The PDK used here is IHP SG13G2 with a modified .lib file: the timing, capacitance and power values were changed, while the .lef, .gds and wire RC files are unchanged. All results below are for the modified .lib, and differ from what the original PDK gives.

<file path="src/rtl/multimode_ff_bank.sv">
// multimode_ff_bank
//   A bank of WIDTH flip-flops. A shared mode input selects D, T, JK or SR
//   behaviour for every channel at once. Each channel drives complementary
//   q/qb outputs, and both are registered from the same next-state value.
//   The bank also raises a sticky flag on illegal SR inputs. It emits a
//   one-cycle pulse on the cycle after any bit of q changed.
//
// Ports
//   clk      in   1      rising-edge clock
//   rst      in   1      synchronous active-high reset (overrides everything)
//   en       in   1      clock enable; 0 = all channels hold
//   mode     in   2      00 D, 01 T, 10 JK, 11 SR
//   a        in   WIDTH  D / T / J / S per channel
//   b        in   WIDTH  unused / unused / K / R per channel
//   clr_err  in   1      clears sr_err (a set on the same edge wins)
//   q        out  WIDTH  flip-flop state
//   qb       out  WIDTH  registered complement of q
//   changed  out  1      q changed on the previous edge
//   sr_err   out  1      sticky illegal-SR flag
module multimode_ff_bank #(
  parameter int               WIDTH   = 8,
  parameter logic [WIDTH-1:0] RST_VAL = '0
) (
  input  logic             clk,
  input  logic             rst,
  input  logic             en,
  input  logic [1:0]       mode,
  input  logic [WIDTH-1:0] a,
  input  logic [WIDTH-1:0] b,
  input  logic             clr_err,
  output logic [WIDTH-1:0] q,
  output logic [WIDTH-1:0] qb,
  output logic             changed,
  output logic             sr_err
);

  localparam logic [1:0] MODE_D  = 2'b00;
  localparam logic [1:0] MODE_T  = 2'b01;
  localparam logic [1:0] MODE_JK = 2'b10;
  localparam logic [1:0] MODE_SR = 2'b11;

  // Bitwise next-state for all four flip-flop types.
  function automatic logic [WIDTH-1:0] ff_next(
    input logic [1:0]       m,
    input logic [WIDTH-1:0] cur,
    input logic [WIDTH-1:0] in_a,
    input logic [WIDTH-1:0] in_b
  );
    logic [WIDTH-1:0] legal;
    logic [WIDTH-1:0] nxt;
    nxt   = cur;
    legal = ~(in_a & in_b);
    case (m)
      MODE_D:  nxt = in_a;
      MODE_T:  nxt = cur ^ in_a;
      // J sets a low bit, and a high bit survives unless K clears it.
      MODE_JK: nxt = (in_a & ~cur) | (~in_b & cur);
      // Channels with S=R=1 keep their value. Legal channels follow S/R.
      MODE_SR: nxt = (cur & ~legal) | (legal & (in_a | (cur & ~in_b)));
      default: nxt = cur;
    endcase
    return nxt;
  endfunction

  logic [WIDTH-1:0] q_next;
  logic             sr_illegal;

  always_comb begin
    q_next     = ff_next(mode, q, a, b);
    sr_illegal = (mode == MODE_SR) && (|(a & b));
  end

  // Stage boundary: all outputs are registered on this single edge.
  always_ff @(posedge clk) begin
    if (rst) begin
      q       <= RST_VAL;
      qb      <= ~RST_VAL;
      changed <= 1'b0;
      sr_err  <= 1'b0;
    end else begin
      if (en) begin
        q       <= q_next;
        qb      <= ~q_next;
        changed <= (q_next != q);
      end else begin
        changed <= 1'b0;
      end
      // A new illegal-SR event takes priority over a clear on the same edge.
      if (en && sr_illegal)
        sr_err <= 1'b1;
      else if (clr_err)
        sr_err <= 1'b0;
    end
  end

endmodule

</file>
<file path="config.mk">
export PLATFORM = ihp-sg13g2
export DESIGN_NAME = multimode_ff_bank
export DESIGN_NICKNAME = d
export VERILOG_FILES = /design/src/rtl/multimode_ff_bank.sv
export SDC_FILE = /design/constraint.sdc
export NUM_CORES = 1
export LEC_CHECK = 0
export BUFFER_PORTS_ARGS = -buffer_cell sg13g2_buf_2
export CAP_MARGIN = 20
export CORE_ASPECT_RATIO = 1.25
export CORE_MARGIN = 22
export CORE_UTILIZATION = 50
export CTS_CLUSTER_DIAMETER = 40
export DETAILED_ROUTE_END_ITERATION = 6
export GPL_ROUTABILITY_DRIVEN = 0
export LIB_FILES = /design/modified/sg13g2_stdcell_typ_1p20V_25C.lib
export PLACE_DENSITY_LB_ADDON = 0.1
export SYNTH_ARGS = -nofsm -noshare
export SYNTH_HDL_FRONTEND = slang
export SYNTH_SLANG_ARGS = --single-unit
</file>
<file path="constraint.sdc">
create_clock -name clk -period 1 [get_ports clk]
set_input_delay 0.15 -clock clk [delete_from_list [all_inputs] [get_ports clk]]
set_output_delay 0.15 -clock clk [all_outputs]
set_load 0.05 [all_outputs]
</file>
<file path="ihp-sg13g2_excerpts/config.mk">
# Some lines of ihp-sg13g2/config.mk
# The design's config.mk overrides what is set with ?=.
export DONT_USE_CELLS += \
sg13g2_lgcp_1 \
sg13g2_sighold \
sg13g2_slgcp_1 \
sg13g2_dfrbp_2
export IO_PLACER_V ?= Metal2
export IO_PLACER_H ?= Metal3
export MIN_ROUTING_LAYER    ?= Metal2
export MAX_ROUTING_LAYER    ?= Metal5
</file>
<file path="ihp-sg13g2_excerpts/tech.lef">
# Some lines of ihp-sg13g2/lef/sg13g2_tech.lef
LAYER Metal1
  TYPE ROUTING ;
  DIRECTION HORIZONTAL ;
  PITCH 0.42 ;
  WIDTH 0.16 ;
END Metal1
LAYER Metal2
  TYPE ROUTING ;
  DIRECTION VERTICAL ;
  PITCH 0.48 ;
  WIDTH 0.20 ;
END Metal2
LAYER Metal3
  TYPE ROUTING ;
  DIRECTION HORIZONTAL ;
  PITCH 0.42 ;
  WIDTH 0.20 ;
END Metal3
LAYER Metal4
  TYPE ROUTING ;
  DIRECTION VERTICAL ;
  PITCH 0.48 ;
  WIDTH 0.20 ;
END Metal4
LAYER Metal5
  TYPE ROUTING ;
  DIRECTION HORIZONTAL ;
  PITCH 0.42 ;
  WIDTH 0.20 ;
END Metal5
# Some lines of ihp-sg13g2/lef/sg13g2_stdcell.lef
SITE CoreSite
  CLASS CORE ;
  SIZE 0.48 BY 3.78 ;
END CoreSite
</file>
<file path="ihp-sg13g2_excerpts/setRC.tcl">
# Some lines of ihp-sg13g2/setRC.tcl
# Resistance in kohm and capacitance in pF, per um of wire. Final timing uses extracted values instead.
set_layer_rc -layer Metal2 -resistance 2.53519E-03 -capacitance 1.69121E-04
set_layer_rc -layer Metal3 -resistance 1.54329E-03 -capacitance 1.82832E-04
set_layer_rc -layer Metal4 -resistance 6.31424E-04 -capacitance 1.66454E-04
set_layer_rc -layer Metal5 -resistance 6.84051E-04 -capacitance 8.57431E-05
set_wire_rc -signal -resistance 2.07259E-03 -capacitance 1.73072E-04
set_wire_rc -clock -resistance 2.48603E-03 -capacitance 1.44812E-04
</file>
<file path="ihp-sg13g2_excerpts/modified/cells.lib">
/* Modified .lib (not the original IHP SG13G2 values) */
/* An excerpt, not the whole library; the values are the modified ones that the flow read. Cells:
   for some kinds of gate, the type with the most total area after synthesis (run 1). Some cells of
   the worst setup path after synthesis (run 1) are included. Some of that path's arcs have their
   delay table, with only the index points near the path's slews and loads. Of an arc's conditions,
   only those that set its delay on the path are kept. The other tables are samples, cut to their
   first index points. Everything else is left out. */
/* /design/modified/sg13g2_stdcell_typ_1p20V_25C.lib (modified) */
library (sg13g2_stdcell_typ_1p20V_25C) {
  delay_model : table_lookup;
  capacitive_load_unit (1,pf);
  leakage_power_unit : "1pW";
  time_unit : "1ns";
  voltage_unit : "1V";
  nom_voltage : 1.2;
  power_lut_template (POWER_7x7ds1) {
    variable_1 : input_transition_time;
    variable_2 : total_output_net_capacitance;
  }
  lu_table_template (TIMING_DELAY_7x7ds1) {
    variable_1 : input_net_transition;
    variable_2 : total_output_net_capacitance;
  }
  power_lut_template (passive_POWER_7x1ds1) {
    variable_1 : input_transition_time;
  }
  cell (sg13g2_a21oi_1) {
    area : 9.072;
    cell_leakage_power : 58.3833;
    pin (Y) {
      direction : "output";
      function : "!((A1*A2)+B1)";
      timing () {
        related_pin : "A2";
        timing_sense : negative_unate;
        timing_type : combinational;
        cell_fall (TIMING_DELAY_7x7ds1) {
          index_1 ("0.0186, 0.0966");
          index_2 ("0.001, 0.0234");
          values ( \
            "0.0341066, 0.10783", \
            "0.0565697, 0.136955" \
          );
        }
      }
      internal_power () {
        related_pin : "B1";
        rise_power (POWER_7x7ds1) {
          index_1 ("0.0186, 0.0966");
          index_2 ("0.001, 0.0234");
          values ( \
            "0.00266778, 0.00320006", \
            "0.00259707, 0.00290401" \
          );
        }
      }
    }
    pin (A1) {
      direction : "input";
      capacitance : 0.00286322;
      rise_capacitance : 0.00283662;
      fall_capacitance : 0.00288982;
    }
    pin (A2) {
      direction : "input";
      capacitance : 0.00289702;
      rise_capacitance : 0.00294103;
      fall_capacitance : 0.002853;
    }
    pin (B1) {
      direction : "input";
      capacitance : 0.00273438;
      rise_capacitance : 0.00280136;
      fall_capacitance : 0.0026674;
    }
  }
  cell (sg13g2_a22oi_1) {
    area : 10.8486;
    pin (Y) {
      direction : "output";
      function : "!((A1*A2)+(B1*B2))";
      timing () {
        related_pin : "B1";
        timing_sense : negative_unate;
        timing_type : combinational;
        when : "(A1 * !A2)";
        cell_rise (TIMING_DELAY_7x7ds1) {
          index_1 ("0.0186, 0.0966, 0.174");
          index_2 ("0.001, 0.0234");
          values ( \
            "0.0444695, 0.147642", \
            "0.068323, 0.175677", \
            "0.0845933, 0.202515" \
          );
        }
      }
    }
    pin (A1) {
      direction : "input";
      capacitance : 0.00294843;
      rise_capacitance : 0.00292654;
      fall_capacitance : 0.00297032;
    }
    pin (A2) {
      direction : "input";
      capacitance : 0.00294091;
      rise_capacitance : 0.00298971;
      fall_capacitance : 0.00289211;
    }
    pin (B1) {
      direction : "input";
      capacitance : 0.00288598;
      rise_capacitance : 0.0030163;
      fall_capacitance : 0.00275567;
    }
    pin (B2) {
      direction : "input";
      capacitance : 0.00286462;
      rise_capacitance : 0.00292485;
      fall_capacitance : 0.0028044;
    }
  }
  cell (sg13g2_and2_1) {
    area : 9.072;
    cell_leakage_power : 79.8138;
    pin (X) {
      direction : "output";
      function : "(A*B)";
      timing () {
        related_pin : "A";
        timing_sense : positive_unate;
        timing_type : combinational;
        cell_fall (TIMING_DELAY_7x7ds1) {
          index_1 ("0.0966, 0.174, 0.3294");
          index_2 ("0.001, 0.0234");
          values ( \
            "0.0980319, 0.160501", \
            "0.12083, 0.185046", \
            "0.15278, 0.220984" \
          );
        }
      }
    }
    pin (A) {
      direction : "input";
      capacitance : 0.00277139;
      rise_capacitance : 0.00277336;
      fall_capacitance : 0.00276941;
    }
    pin (B) {
      direction : "input";
      capacitance : 0.00276437;
      rise_capacitance : 0.00282256;
      fall_capacitance : 0.00270619;
    }
  }
  cell (sg13g2_and4_1) {
    area : 14.5152;
    pin (X) {
      direction : "output";
      function : "(A*B*C*D)";
      timing () {
        related_pin : "B";
        timing_sense : positive_unate;
        timing_type : combinational;
        cell_rise (TIMING_DELAY_7x7ds1) {
          index_1 ("0.0186, 0.0966, 0.174");
          index_2 ("0.001, 0.0234, 0.039");
          values ( \
            "0.139065, 0.229769, 0.278782", \
            "0.17118, 0.262194, 0.311721", \
            "0.19681, 0.289417, 0.339146" \
          );
        }
      }
      timing () {
        related_pin : "D";
        timing_sense : positive_unate;
        timing_type : combinational;
        cell_rise (TIMING_DELAY_7x7ds1) {
          index_1 ("0.0186, 0.0966");
          index_2 ("0.001, 0.0234");
          values ( \
            "0.152239, 0.242541", \
            "0.182705, 0.273424" \
          );
        }
      }
    }
    pin (A) {
      direction : "input";
      capacitance : 0.00258305;
      rise_capacitance : 0.00256848;
      fall_capacitance : 0.00259762;
    }
    pin (B) {
      direction : "input";
      capacitance : 0.00272041;
      rise_capacitance : 0.00275798;
      fall_capacitance : 0.00268283;
    }
    pin (C) {
      direction : "input";
      capacitance : 0.0027154;
      rise_capacitance : 0.00276312;
      fall_capacitance : 0.00266768;
    }
    pin (D) {
      direction : "input";
      capacitance : 0.00272407;
      rise_capacitance : 0.00278208;
      fall_capacitance : 0.00266605;
    }
  }
  cell (sg13g2_buf_8) {
    area : 23.5872;
    cell_leakage_power : 387.906;
    pin (X) {
      direction : "output";
      function : "A";
      timing () {
        related_pin : "A";
        timing_sense : positive_unate;
        timing_type : combinational;
        cell_rise (TIMING_DELAY_7x7ds1) {
          index_1 ("0.0186, 0.0966");
          index_2 ("0.001, 0.1872");
          values ( \
            "0.0553117, 0.127424", \
            "0.0927417, 0.166018" \
          );
        }
      }
    }
    pin (A) {
      direction : "input";
      capacitance : 0.00907973;
      rise_capacitance : 0.00923138;
      fall_capacitance : 0.00892808;
    }
  }
  cell (sg13g2_dfrbpq_1) {
    area : 48.9888;
    cell_leakage_power : 255.258;
    pin (Q) {
      direction : "output";
      function : "IQ";
      timing () {
        related_pin : "CLK";
        timing_sense : non_unate;
        timing_type : rising_edge;
        cell_fall (TIMING_DELAY_7x7ds1) {
          index_1 ("0.0186, 0.0966, 0.174");
          index_2 ("0.0648, 0.108");
          values ( \
            "0.237679, 0.313198", \
            "0.267574, 0.342974", \
            "0.28748, 0.362878" \
          );
        }
      }
    }
    pin (CLK) {
      direction : "input";
      capacitance : 0.0025758;
      rise_capacitance : 0.0027615;
      fall_capacitance : 0.00235916;
      internal_power () {
        rise_power (passive_POWER_7x1ds1) {
          index_1 ("0.0186, 0.0966, 0.174");
          values ( \
            "0.0110468, 0.0106605, 0.0106869" \
          );
        }
      }
    }
    pin (D) {
      direction : "input";
      capacitance : 0.00132025;
      rise_capacitance : 0.00131086;
      fall_capacitance : 0.00132964;
    }
    pin (RESET_B) {
      direction : "input";
      capacitance : 0.00473059;
      rise_capacitance : 0.00473983;
      fall_capacitance : 0.00472289;
    }
    ff (IQ,IQN) {
      clear : "RESET_B'";
      clocked_on : "CLK";
      next_state : "D";
    }
  }
  cell (sg13g2_inv_1) {
    area : 5.4432;
    cell_leakage_power : 40.9521;
    pin (Y) {
      direction : "output";
      function : "!(A)";
      timing () {
        related_pin : "A";
        timing_sense : negative_unate;
        timing_type : combinational;
        cell_rise (TIMING_DELAY_7x7ds1) {
          index_1 ("0.0186, 0.0966, 0.174");
          index_2 ("0.001, 0.0234, 0.039");
          values ( \
            "0.01748, 0.0721624, 0.108916", \
            "0.0338584, 0.108272, 0.146491", \
            "0.0420404, 0.136876, 0.179551" \
          );
        }
      }
    }
    pin (A) {
      direction : "input";
      capacitance : 0.00329757;
      rise_capacitance : 0.00335708;
      fall_capacitance : 0.00323807;
    }
  }
  cell (sg13g2_nand3_1) {
    area : 9.072;
    cell_leakage_power : 88.9285;
    pin (Y) {
      direction : "output";
      function : "!(A*B*C)";
      timing () {
        related_pin : "A";
        timing_sense : negative_unate;
        timing_type : combinational;
        cell_rise (TIMING_DELAY_7x7ds1) {
          index_1 ("0.0186, 0.0966, 0.174");
          index_2 ("0.001, 0.0234, 0.039");
          values ( \
            "0.0181892, 0.0634649, 0.0941645", \
            "0.0349989, 0.0939813, 0.125668", \
            "0.0433402, 0.118231, 0.153569" \
          );
        }
      }
      internal_power () {
        related_pin : "C";
        rise_power (POWER_7x7ds1) {
          index_1 ("0.0186, 0.0966, 0.174");
          index_2 ("0.001, 0.0234, 0.039");
          values ( \
            "0.00162986, 0.00163812, 0.00161066", \
            "0.00148273, 0.00156418, 0.00156016", \
            "0.00152423, 0.00152509, 0.00154712" \
          );
        }
      }
    }
    pin (A) {
      direction : "input";
      capacitance : 0.00290857;
      rise_capacitance : 0.0029449;
      fall_capacitance : 0.00287224;
    }
    pin (B) {
      direction : "input";
      capacitance : 0.00303958;
      rise_capacitance : 0.00314606;
      fall_capacitance : 0.00293311;
    }
    pin (C) {
      direction : "input";
      capacitance : 0.00300896;
      rise_capacitance : 0.00313125;
      fall_capacitance : 0.00288667;
    }
  }
  cell (sg13g2_nor2b_1) {
    area : 9.072;
    cell_leakage_power : 82.0625;
    pin (Y) {
      direction : "output";
      function : "!(A+!B_N)";
      timing () {
        related_pin : "A";
        timing_sense : negative_unate;
        timing_type : combinational;
        cell_rise (TIMING_DELAY_7x7ds1) {
          index_1 ("0.0186, 0.0966");
          index_2 ("0.001, 0.0234");
          values ( \
            "0.0381478, 0.181535", \
            "0.0629144, 0.219629" \
          );
        }
      }
    }
    pin (A) {
      direction : "input";
      capacitance : 0.00353741;
      rise_capacitance : 0.00362683;
      fall_capacitance : 0.00344799;
    }
    pin (B_N) {
      direction : "input";
      capacitance : 0.00274178;
      rise_capacitance : 0.00277832;
      fall_capacitance : 0.00270525;
    }
  }
  cell (sg13g2_o21ai_1) {
    area : 9.072;
    cell_leakage_power : 86.1152;
    pin (Y) {
      direction : "output";
      function : "!((A1+A2)*B1)";
      timing () {
        related_pin : "A1";
        timing_sense : negative_unate;
        timing_type : combinational;
        cell_rise (TIMING_DELAY_7x7ds1) {
          index_1 ("0.0186, 0.0966");
          index_2 ("0.001, 0.0234, 0.039");
          values ( \
            "0.0621626, 0.207973, 0.307815", \
            "0.0886739, 0.23811, 0.338215" \
          );
        }
      }
    }
    pin (A1) {
      direction : "input";
      capacitance : 0.00310183;
      rise_capacitance : 0.00318705;
      fall_capacitance : 0.00301661;
    }
    pin (A2) {
      direction : "input";
      capacitance : 0.00307335;
      rise_capacitance : 0.00324534;
      fall_capacitance : 0.00290137;
    }
    pin (B1) {
      direction : "input";
      capacitance : 0.00295286;
      rise_capacitance : 0.00303565;
      fall_capacitance : 0.00287007;
    }
  }
  cell (sg13g2_or2_1) {
    area : 9.072;
    cell_leakage_power : 71.2349;
    pin (X) {
      direction : "output";
      function : "(A+B)";
      timing () {
        related_pin : "A";
        timing_sense : positive_unate;
        timing_type : combinational;
        cell_rise (TIMING_DELAY_7x7ds1) {
          index_1 ("0.0186, 0.0966, 0.174");
          index_2 ("0.001, 0.0234");
          values ( \
            "0.0394567, 0.0856387", \
            "0.0654713, 0.11202", \
            "0.0822479, 0.129405" \
          );
        }
      }
    }
    pin (A) {
      direction : "input";
      capacitance : 0.00249344;
      rise_capacitance : 0.00248389;
      fall_capacitance : 0.00250297;
    }
    pin (B) {
      direction : "input";
      capacitance : 0.00232009;
      rise_capacitance : 0.00237245;
      fall_capacitance : 0.00226772;
    }
  }
  cell (sg13g2_tiehi) {
    area : 7.2576;
    cell_leakage_power : 30.775;
    pin (L_HI) {
      direction : "output";
      function : "1";
    }
  }
}
</file>
# results with the modified .lib
After elaboration in Yosys (flattened, before gate mapping):

Cells that the tools add are included.

* add/sub/neg operators: 0
* $mul: 0
* div/mod/pow operators: 0
* $lt $le $gt $ge: 0
* eq/ne operators: 4
* shift-type cells: 0
* mux-type cells: 3
* bitwise operators: 15
* reductions and logical operators: 6

Operators with widths (count)
* 8-bit bitwise AND: 5
* 8-bit NOT: 5
* 8-bit one-hot mux with 4 select lines: 1
* 8-bit bitwise OR: 3
* 8-bit inequality test: 1
* 8-bit OR reduction: 1
* 8-bit bitwise XOR: 1
* 2-bit equality test (second input constant): 2
* 2-bit by 1-bit equality test with 1-bit output (second input constant): 1
* 1-bit logical AND: 2
* 2-bit logical NOT: 1
* 1-bit two-way mux: 2
* 2-bit nonzero test: 1
* 2-bit OR reduction: 1
* 1-bit NOT: 1

* register bits: 18
* bits in latches: 0
* memory bits (writable): 0
* memory bits (read-only): 0
* input port bits: 22
* logic and storage cells: 32
* memories: 0

Longest topological paths before layout:

Gate-level depths: netlist (run 1).

* depth in word-level cells: 7
* depth in mapped cells: 7
* mapped depth without buffers: 5

Worst setup path before layout (run 1):

Ideal clock, no wire load.

* path kind: register to register
* from: register q[4]
* to: register changed
* library setup time: 0.098 ns
* data arrival time: 0.789 ns
* slack: 0.113 ns
* stages on the path, launching flop included: 6
* path buffers: 0
* cells stage by stage: dfrbpq_1 and2_1 a22oi_1 and4_1 and4_1 a21oi_1

* word-level cells in the longest chain between the ends: 6

Ends and longest elaborated chain
* start: declaration: line 31 `output logic [WIDTH-1:0] q,`
* start signal: assignment: line 82 `q <= q_next;`
* 8-bit bitwise AND: line 57, 59
* 8-bit bitwise OR: line 59 `MODE_SR: nxt = (cur & ~legal) | (legal & (in_a | (cur & ~in_b)));`
* 8-bit bitwise AND: line 59
* 8-bit bitwise OR: line 59
* 8-bit one-hot mux with 4 select lines: line 53 `case (m)`
* 8-bit inequality test (*): line 84 `changed <= (q_next != q);`
* end signal: assignment: line 84
* end: declaration: line 33 `output logic changed,`

Mark *: on every way between the ends. The rest lies on a longest branch, timed or not.
A chain may end at the register's enable or synchronous reset.

Worst setup path in the final report (run 1):

* from: input mode[0]
* to: register changed

* word-level cells in the longest chain between the ends: 3

Ends and longest elaborated chain
* start: declaration: line 27 `input logic [1:0] mode,`
* 2-bit equality test (tied with other cells): line 53
* 8-bit one-hot mux with 4 select lines (*): line 53
* 8-bit inequality test (*): line 84

Marked as above.

The excerpt's cells in the synthesized netlist (run 1):

Cells by type
* dfrbpq_1: count 18, area 881.8 um^2
* a21oi_1: count 31, area 281.2 um^2
* nand3_1: count 17, area 154.2 um^2
* o21ai_1: count 13, area 117.9 um^2
* nor2b_1: count 9, area 81.6 um^2
* a22oi_1: count 7, area 75.9 um^2
* buf_8: count 3, area 70.8 um^2
* or2_1: count 6, area 54.4 um^2
* inv_1: count 9, area 49.0 um^2
* and2_1: count 4, area 36.3 um^2
* and4_1: count 2, area 29.0 um^2
* tiehi: count 1, area 7.3 um^2
* other types (14): count 80, area 831.0 um^2
* total: count 200, area 2670.5 um^2

Worst setup path after synthesis (run 1), arc by arc:

Ideal clock, no wire load.

* path kind: register to register
* launch clock arrival: 0.0000 ns

Arcs
* dfrbpq_1: timing arc CLK -> Q, edge in and out rise -> fall, input transition 0.0000 ns, output load 0.0693 pF, cell delay 0.2384 ns
* and2_1: timing arc A -> X, edge in and out fall -> fall, input transition 0.1702 ns, output load 0.0028 pF, cell delay 0.1247 ns
* a22oi_1: timing arc B1 -> Y, edge in and out fall -> rise, input transition 0.0277 ns, output load 0.0028 pF, cell delay 0.0555 ns
* and4_1: timing arc D -> X, edge in and out rise -> rise, input transition 0.0507 ns, output load 0.0028 pF, cell delay 0.1719 ns
* and4_1: timing arc B -> X, edge in and out rise -> rise, input transition 0.0414 ns, output load 0.0029 pF, cell delay 0.1563 ns
* a21oi_1: timing arc A2 -> Y, edge in and out rise -> fall, input transition 0.0422 ns, output load 0.0013 pF, cell delay 0.0420 ns

* data arrival time: 0.7889 ns
* data required time: 0.9020 ns
* slack: 0.1132 ns

# results with the modified .lib
==> impl_metrics.json, run 1 <==
{
  "run_status": "completed",
  "synth_cells": 200,
  "ant_nets": 0,
  "cts-htree-levels": 2,
  "comb_power_share": 0.234,
  "synth_cell_types": 26,
  "drv_slew": 0,
  "pwr_density_cell_nw_per_um2": 566.6,
  "synthesis.area_sq_um": 2671,
  "clk_pin_slew_ns": 0.04,
  "postCtsSetupBuffers": 0,
  "synth_flop_cell": "dfrbpq_1",
  "port_buffers": 39,
  "num_vias": 1603,
  "worst_setup_path_end_kind": "flip-flop",
  "antennaDiodeCount": 0,
  "p_switching_uw": 439.4,
  "area_delta_synth_final_pct": 27.24,
  "synth_area_per_cell_sq_um": 13.35,
  "min_path_type": "input pin to flip-flop",
  "fillers": 283,
  "crit_chain": "buf_2 -> buf_2 -> or2_1 -> a21oi_1 -> a221oi_1 -> and4_1 -> a21oi_1",
  "clockPowerShare": 0.235,
  "path_buf_inv": 2,
  "grt_pass1_wl_um": 9468,
  "worstMarginPinSlew_ns": 0.1364,
  "ys_seq_area_frac": 0.3302,
  "critPathMaxFanout": 8,
  "synth.most_common_cell": "a21oi_1",
  "grt_max_degree": 9,
  "max_freq_mhz": 1127,
  "grt_overflow": 0,
  "cts_sinks": 18,
  "synth_area_leaders": "dfrbpq_1 33%, a21oi_1 11%, nand3_1 5.8%, a21o_1 5.7%, nand3b_1 5.7%",
  "final.period_utilization": 0.8873,
  "cpPeakStageDelay_ns": 0.20,
  "wl_um": 6011,
  "fin_skew_ns": 0.003269,
  "drc": 0,
  "final_hold_viol_count": 0,
  "cts_tree": "built",
  "core_area_sq_um": 5182,
  "dpl_cell_area_sq_um": 3308,
  "cp.arrival_ns": 0.98,
  "initial_core_util": 0.5154,
  "power_leakage_uw": 0.07173,
  "numCtsBuffers": 5,
  "wire_per_inst_um": 21.09,
  "peakVddDrop_mv": 7.767,
  "synth_top_cell_area_share": 0.3302,
  "viasPerCell": 5.625,
  "hpwlAfterDp_um": 4836,
  "crit_type": "input pin to flip-flop",
  "fanout_violations": 0,
  "place_ws_ns": -0.05438,
  "finalInstanceArea_sq_um": 3398,
  "yosysWarnings": 1,
  "die_h_um": 125.7,
  "io_pins": 40,
  "ys_ff_latch": 18,
  "fin_util": 0.6558,
  "final.setup.worst_slack_ns": 0.1127,
  "synth_top_area_cell": "dfrbpq_1",
  "drive_above_1_share": 0.2000,
  "ctsHoldBuffers": 0,
  "antenna_found_initial": 0,
  "critPathRequiredTime_ns": 1.09,
  "rsz0062_at_grt": "false",
  "postCtsResizedCells": 0,
  "std_cell_rows": 21,
  "grt_usage": 0.06157,
  "taps": 0,
  "cpLargestDelayFamily": "simple AND/OR/NAND/NOR gates",
  "firstDrtPassIters": 4,
  "setup_viol": 0,
  "seqPwrFrac": 0.531,
  "start_kind": "input pin",
  "hold_ws_ns": 0.1265,
  "p_int_uw": 1486,
  "slowest_stage": "and4_1",
  "ctsRootBufferMaster": "buf_4",
  "clk_latency_ns": 0.18,
  "drv_cap": 0,
  "num-nets-final": 307,
  "seqCellArea_sq_um": 881.8,
  "final.setup.tns_ns": 0,
  "dr.first_iter.drc_count": 97,
  "die_area_sq_um": 13750,
  "grt_pass1_vias": 1520,
  "cts.path.max_buffers": 2,
  "post-route-min-period_ns": 0.8873,
  "die_x_um": 109.4,
  "multi_input_area_sq_um": 1571,
  "synthTopCellsByCount": "31 x a21oi_1, 18 x dfrbpq_1, 17 x nand3_1",
  "power_switching_share": 0.2282,
  "max_slew_margin": 0.9456
}
[worst register-to-register path, stage by stage (launching register included)]
cell	delay (ns)
dfrbpq_1	0.17
and2_1	0.09
a22oi_1	0.06
and4_1	0.18
and4_1	0.16
a21oi_1	0.05
[cell usage in the layout (no fill, tap or decap), types with 6 or more instances in the layout]
master,count
nor2b_1,9
dfrbpq_1,18
a21o_1,12
nand2_1,9
a221oi_1,6
nand3_1,17
buf_2,47
a21oi_1,31
tiehi,18
nand2b_1,13
a22oi_1,7
or2_1,6
buf_1,27
o21ai_1,13
nor2_1,8
inv_1,9
nand3b_1,12
[power by group through the flow]
stage,clock network (uW),logic [uW],registers (uW)
2_1_floorplan,0,206,1100
3_3_place_gp,0,444,1030
3_5_place_dp,0,446,1030
4_1_cts,464,450,1020
5_1_grt,493,488,1030
6_report,452,451,1020
[routing by layer]
metal	GRT usage	routed length, um	vias up
Metal1	-	-	883
Metal2	0.1602	3252	695
Metal3	0.09514	2628	25
Metal4	0	130	0
Metal5	0	0	-
[cell families (layout without fill, tap and decap cells)]
| family | Yosys count | after routing | synth area share |
|---|---|---|---|
| compound gates | 69 | 69 | 0.2676 |
| buf+inv | 23 | 91 | 0.07881 |
| flops | 18 | 18 | 0.3302 |
| other cells | 1 | 18 | 0.002718 |
| simple gates | 89 | 89 | 0.3207 |
[area by class of cell]
type                       count  area share
sequential                    18      0.2595
inverter                       9     0.01442
timing repair buffer          75      0.1986
multi-input combinational    158      0.4624
clock buffer                   7     0.02670
tie                           18     0.03844
[per-stage QoR]
step                total power, uW  std cells
floorplan                      1308        217
global placement               1475        278
detailed placement             1479        278
CTS                            1937        285
global route                   2009        285
finish                         1926        285
[final timing paths]
check                             start      end  slack (ns)  cells past startpoint
worst min-delay path            clr_err   sr_err        0.13                      3
worst max register to register     q[4]  changed        0.19                      5
worst min register to register    qb[7]    qb[7]        0.23                      2
worst max-delay path            mode[0]  changed        0.11                      7
[flip-flops by register name (all words and copies together), names as in the netlist]
| name | flops |
|---|---|
| changed | 1 |
| q | 8 |
| qb | 8 |
| sr_err | 1 |
(Power assumes the default switching activity.)
==> run 2, diff against run 1 <==
--- a/config.mk
+++ b/config.mk
@@ -7,12 +7,15 @@
 export LEC_CHECK = 0
 export BUFFER_PORTS_ARGS = -buffer_cell sg13g2_buf_2
 export CAP_MARGIN = 20
-export CORE_ASPECT_RATIO = 1.25
+export CELL_PAD_IN_SITES_DETAIL_PLACEMENT = 1
+export CELL_PAD_IN_SITES_GLOBAL_PLACEMENT = 1
+export CORE_ASPECT_RATIO = 1.5
 export CORE_MARGIN = 22
-export CORE_UTILIZATION = 50
+export CORE_UTILIZATION = 41
 export CTS_CLUSTER_DIAMETER = 40
 export DETAILED_ROUTE_END_ITERATION = 6
 export GPL_ROUTABILITY_DRIVEN = 0
+export GPL_TIMING_DRIVEN = 0
 export LIB_FILES = /design/modified/sg13g2_stdcell_typ_1p20V_25C.lib
 export PLACE_DENSITY_LB_ADDON = 0.1
 export SYNTH_ARGS = -nofsm -noshare
# results with the modified .lib
==> impl_metrics.json, run 2 (synthesis gave the netlist of run 1 again) <==
{
  "die_x_um": 109.9,
  "regToRegSetupSlack_ns": 0.09,
  "ctsRootBufferMaster": "buf_4",
  "top_regs": "q (8), qb (8)",
  "worst_setup_path_end_kind": "flip-flop",
  "taps": 0,
  "start_kind": "input pin",
  "viasPerCell": 6.055,
  "cp-startpoint": "mode[1]",
  "run_status": "finished with violations",
  "drv_slew": 0,
  "grt_pass1_vias": 1711,
  "crit_chain": "buf_2 -> buf_8 -> buf_4 -> or2_1 -> buf_2 -> a21oi_1 -> a221oi_1 -> and4_1 -> a21oi_1",
  "final.setup.worst_slack_ns": -0.004590,
  "hpwlAfterDp_um": 5860,
  "setup_viol": 1,
  "die_h_um": 142.9,
  "num_vias": 1647,
  "violations": "setup timing",
  "ctsHoldBuffers": 0,
  "p_total_uw": 1937,
  "crit_type": "input pin to flip-flop",
  "final_hold_viol_count": 0,
  "grt_pass1_wl_um": 11150,
  "ant_nets": 0,
  "dpl_cell_area_sq_um": 3210,
  "clk_latency_ns": 0.19,
  "final.period_utilization": 1.005,
  "path_buf_inv": 4,
  "pwr_density_cell_nw_per_um2": 581.1,
  "grt_overflow": 0,
  "cts_tree": "built",
  "die_area_sq_um": 15700,
  "initial_core_util": 0.4298,
  "place_ws_ns": -0.3944,
  "r2r_cells": 5,
  "max_freq_mhz": 995.4,
  "wire_per_inst_um": 26.49,
  "io_pins": 40,
  "num-nets-final": 294,
  "finalInstanceArea_sq_um": 3333,
  "wl_um": 7204,
  "drv_cap": 0,
  "post-route-min-period_ns": 1.005,
  "area_delta_synth_final_pct": 24.80,
  "clk_pin_slew_ns": 0.04,
  "cts.path.max_buffers": 2,
  "cts_sinks": 18,
  "core_area_sq_um": 6214,
  "power_leakage_uw": 0.09166,
  "critPathMaxFanout": 8,
  "dr_wl_metal4_um": 277,
  "wl_metal2_um": 4030,
  "rr_startpoint": "q[4]",
  "slowest_stage": "and4_1",
  "worstMarginPinSlew_ns": 0.1933,
  "cp.depth": 9,
  "port_buffers": 37,
  "antennaDiodeCount": 0,
  "cpLargestDelayFamily": "buffers and inverters",
  "rsz0062_at_grt": "true",
  "critPathRequiredTime_ns": 1.09,
  "postCtsSetupBuffers": 0,
  "wl_metal3_um": 2896,
  "fanout_violations": 0,
  "grt_usage": 0.06480,
  "std_cell_rows": 25,
  "drc": 0,
  "layout_common_cells": "49 x buf_2, 31 x a21oi_1, 18 x dfrbpq_1, 18 x tiehi, 17 x nand3_1",
  "min_path_type": "input pin to flip-flop",
  "numCtsBuffers": 5,
  "antenna_found_initial": 0,
  "endpoint": "changed",
  "cpPeakStageDelay_ns": 0.24,
  "firstDrtPassIters": 4,
  "max_slew_margin": 0.9229,
  "rr_endpoint": "changed",
  "cts-htree-levels": 2,
  "cp.arrival_ns": 1.10,
  "peakVddDrop_mv": 7.219,
  "fin_skew_ns": 0.002630,
  "grt_max_degree": 9,
  "dr.first_iter.drc_count": 86,
  "layout_commonest_cell": "buf_2",
  "drive_above_1_share": 0.2279
}
run 2: cell count changes in the layout (fill, tap and decap cells not counted):
| cell | previous run | this run |
|---|---|---|
| buf_1 | 27 | 10 |
| buf_2 | 47 | 49 |
| buf_4 | 5 | 7 |
| nor4_1 | 1 | 0 |
| nor4_2 | 0 | 1 |
run 2: metal layers:
metal	GRT usage	up-vias	share of wire
Metal1	-	857	-
Metal5	0	-	0
Metal3	0.09047	39	0.40
Metal2	0.1800	751	0.56
Metal4	0.002544	0	0.038
run 2: worst min path at each step:
| stage | cells after the start | slack, ns | end | start |
|---|---|---|---|---|
| floorplan | 1 | 0.23 | qb[4] | rst |
| global placement | 2 | 0.22 | sr_err | sr_err |
| detailed placement | 2 | 0.23 | sr_err | sr_err |
| CTS | 3 | 0.12 | sr_err | clr_err |
| global route | 3 | 0.12 | sr_err | clr_err |
| finish | 3 | 0.12 | sr_err | clr_err |
run 2: through the flow:
step / std cells / utilization / hold WS [ns] / TNS [ns]
4_1_cts: 272 / 0.5340 / 0.1226 / 0
3_5_place_dp: 265 / 0.5165 / 0.2278 / -3.816
2_1_floorplan: 217 / - / 0.2251 / 0
3_3_place_gp: 254 / 0.5037 / 0.2238 / -0.08759
6_report: 272 / 0.5364 / 0.1243 / -0.004590
5_1_grt: 272 / 0.5364 / 0.1226 / -0.04006
run 2: tightest hold or removal path, stage by stage:
cell and delay [ns]:
buf_2 0.05, nand2b_1 0.04, a21oi_1 0.04
run 2: area by class of cell:
class / instances / area [sq um]
buffer: 14 / 161.5
clock buffer: 7 / 90.72
fill: 480 / 2881
inverter: 9 / 48.99
multi-input combinational: 158 / 1582
sequential: 18 / 881.8
tie: 18 / 130.6
timing repair buffer: 48 / 437.3
run 2: what timing repair did:
item                                    4_1_cts  5_1_grt
pin swaps                                     2        0
endpoints found under the setup margin       12        6
gates resized for setup                       6        3
run 2: where the power goes:
group / switching [uW] / total (uW) / internal, uW
combinational: 264 / 457 / 194
clock: 165 / 455 / 290
sequential: 28.8 / 1020 / 996
total: 457 / 1940 / 1480
==> run 3, diff against run 2 <==
==> constraint.sdc (replaced) <==
create_clock -name clk -period 1 [get_ports clk]
set_input_delay 0 -clock clk [delete_from_list [all_inputs] [get_ports clk]]
set_output_delay 0 -clock clk [all_outputs]
set_load 0.05 [all_outputs]
# results with the modified .lib
==> impl_metrics.json, run 3 (synthesis gave the netlist of run 1 again) <==
{
  "crit_chain": "and2_1 -> a22oi_1 -> and4_1 -> and4_1 -> a21oi_1",
  "critPathMaxFanout": 8,
  "crit_type": "flip-flop to flip-flop",
  "fin_cells": 274,
  "final.setup.worst_slack_ns": 0.09154,
  "initial_core_util": 0.4298,
  "grt_overflow": 0,
  "antennaDiodeCount": 0,
  "fillers": 478,
  "place_ws_ns": -0.2444,
  "rr_startpoint": "q[4]",
  "placed_cells": 265,
  "hpwlAfterDp_um": 5860,
  "worst_setup_path_end_kind": "flip-flop",
  "drv_slew": 0,
  "fin_skew_ns": 0.002945,
  "post-route-min-period_ns": 0.9085,
  "wl_um": 7221,
  "layout_common_cells": "49 x buf_2, 31 x a21oi_1, 18 x dfrbpq_1, 18 x tiehi, 17 x nand3_1",
  "firstDrtPassIters": 4,
  "drv_cap": 0,
  "io_pins": 40,
  "grt_pass1_wl_um": 11180,
  "viasPerCell": 6.033,
  "ctsRootBufferMaster": "buf_4",
  "ant_nets": 0,
  "critPathRequiredTime_ns": 1.09,
  "peakVddDrop_mv": 7.270,
  "cts-htree-levels": 2,
  "min_path_type": "input pin to flip-flop",
  "cts_tree": "built",
  "regToRegSetupSlack_ns": 0.09,
  "holdPathStages": 4,
  "cpPeakStageDelay_ns": 0.21,
  "cp.arrival_ns": 1.00,
  "rsz0062_at_grt": "false",
  "numCtsBuffers": 5,
  "top_regs": "q (8), qb (8)",
  "cp.depth": 5,
  "area_delta_synth_final_pct": 25.48,
  "wire_per_inst_um": 26.35,
  "grt_pass1_vias": 1721,
  "path_buf_inv": 0,
  "antenna_found_initial": 0,
  "max_slew_margin": 0.9209,
  "drive_above_1_share": 0.2190,
  "fanout_violations": 0,
  "die_area_sq_um": 15700,
  "final.period_utilization": 0.9085,
  "cts.path.max_buffers": 2,
  "port_buffers": 37,
  "start_kind": "flip-flop",
  "die_x_um": 109.9,
  "num-nets-final": 296,
  "dr.first_iter.drc_count": 125,
  "cpMostUsedCell": "and4_1",
  "power_leakage_uw": 0.09122,
  "grt_max_degree": 9,
  "pwr_density_cell_nw_per_um2": 579.0,
  "max_freq_mhz": 1101,
  "die_h_um": 142.9,
  "clk_pin_slew_ns": 0.04,
  "num_vias": 1653,
  "final_hold_viol_count": 0,
  "layout_commonest_cell": "buf_2",
  "r2r_cells": 5,
  "drc": 0,
  "cts_sinks": 18,
  "taps": 0,
  "rr_endpoint": "changed",
  "hp-start": "a[0]",
  "core_area_sq_um": 6214,
  "worstMarginPinSlew_ns": 0.1984,
  "slowest_stage": "and4_1",
  "final.setup.tns_ns": 0,
  "clk_latency_ns": 0.19,
  "setup_viol": 0,
  "std_cell_rows": 25,
  "run_status": "completed",
  "grt_usage": 0.06500,
  "cpLargestDelayFamily": "simple AND/OR/NAND/NOR gates",
  "hold_end": "q[0]"
}
==> run 3: changes by cell type in the layout (fill, tap and decap cells not counted) <==
cell	change
buf_1	+2
buf_4	-2
dlygate4sd3_1	+2
==> run 3: per-stage QoR <==
stage                       util  power (uW)  hold WS [ns]  instance area [sq um]
final                     0.5393        1941       0.07804                   3351
after global routing      0.5393        2012       0.08882                   3351
after CTS                 0.5366        1943       0.07472                   3335
after detailed placement  0.5165        1481        0.1671                   3210
after global placement    0.5037        1461        0.1641                   3130
after floorplan                -        1308       0.07510                   2794
==> run 3: report_power, final <==
| group | total [uW] | switching (uW) | internal [uW] |
|---|---|---|---|
| clock | 457 | 167 | 290 |
| sequential | 1020 | 28.5 | 996 |
| combinational | 459 | 264 | 196 |
| total | 1940 | 459 | 1480 |
==> run 3: final cells by class <==
type	count	area, sq um	share of cell area
repair buffers	50	455.4	0.1359
plain buffers	14	161.5	0.04819
flip-flops and latches	18	881.8	0.2631
clock buffers	7	90.72	0.02707
multi-input cells	158	1582	0.4721
tie cells	18	130.6	0.03898
inverters	9	48.99	0.01462
==> run 3: tightest hold or removal path, cell delays in order <==
cell and delay, ns:
buf_2 0.09, a21o_1 0.07, nand3_1 0.04, a21oi_1 0.04
==> run 3: what timing repair did <==
| item | CTS | global route |
|---|---|---|
| setup buffers | 0 | 0 |
| hold buffers | 2 | 0 |
| resized for setup | 1 | 4 |
| pin swaps | 0 | 0 |
| endpoints found under the hold margin | 2 | 0 |
| endpoints found under the setup margin | 1 | 1 |
==> run 3: worst max path at each step <==
| stage | end | slack [ns] | start |
|---|---|---|---|
| 2_1_floorplan | changed | 0.11 | q[4] |
| 3_3_place_gp | changed | 0.06 | mode[1] |
| 3_5_place_dp | changed | -0.24 | mode[1] |
| 4_1_cts | changed | 0.03 | mode[1] |
| 5_1_grt | changed | 0.03 | mode[1] |
| 6_report | changed | 0.09 | q[4] |
==> run 3: routing by layer <==
| metal | track usage | wire, um |
|---|---|---|
| Metal5 | 0 | 1 |
| Metal4 | 0.002544 | 176 |
| Metal3 | 0.09047 | 2914 |
| Metal2 | 0.1809 | 4128 |
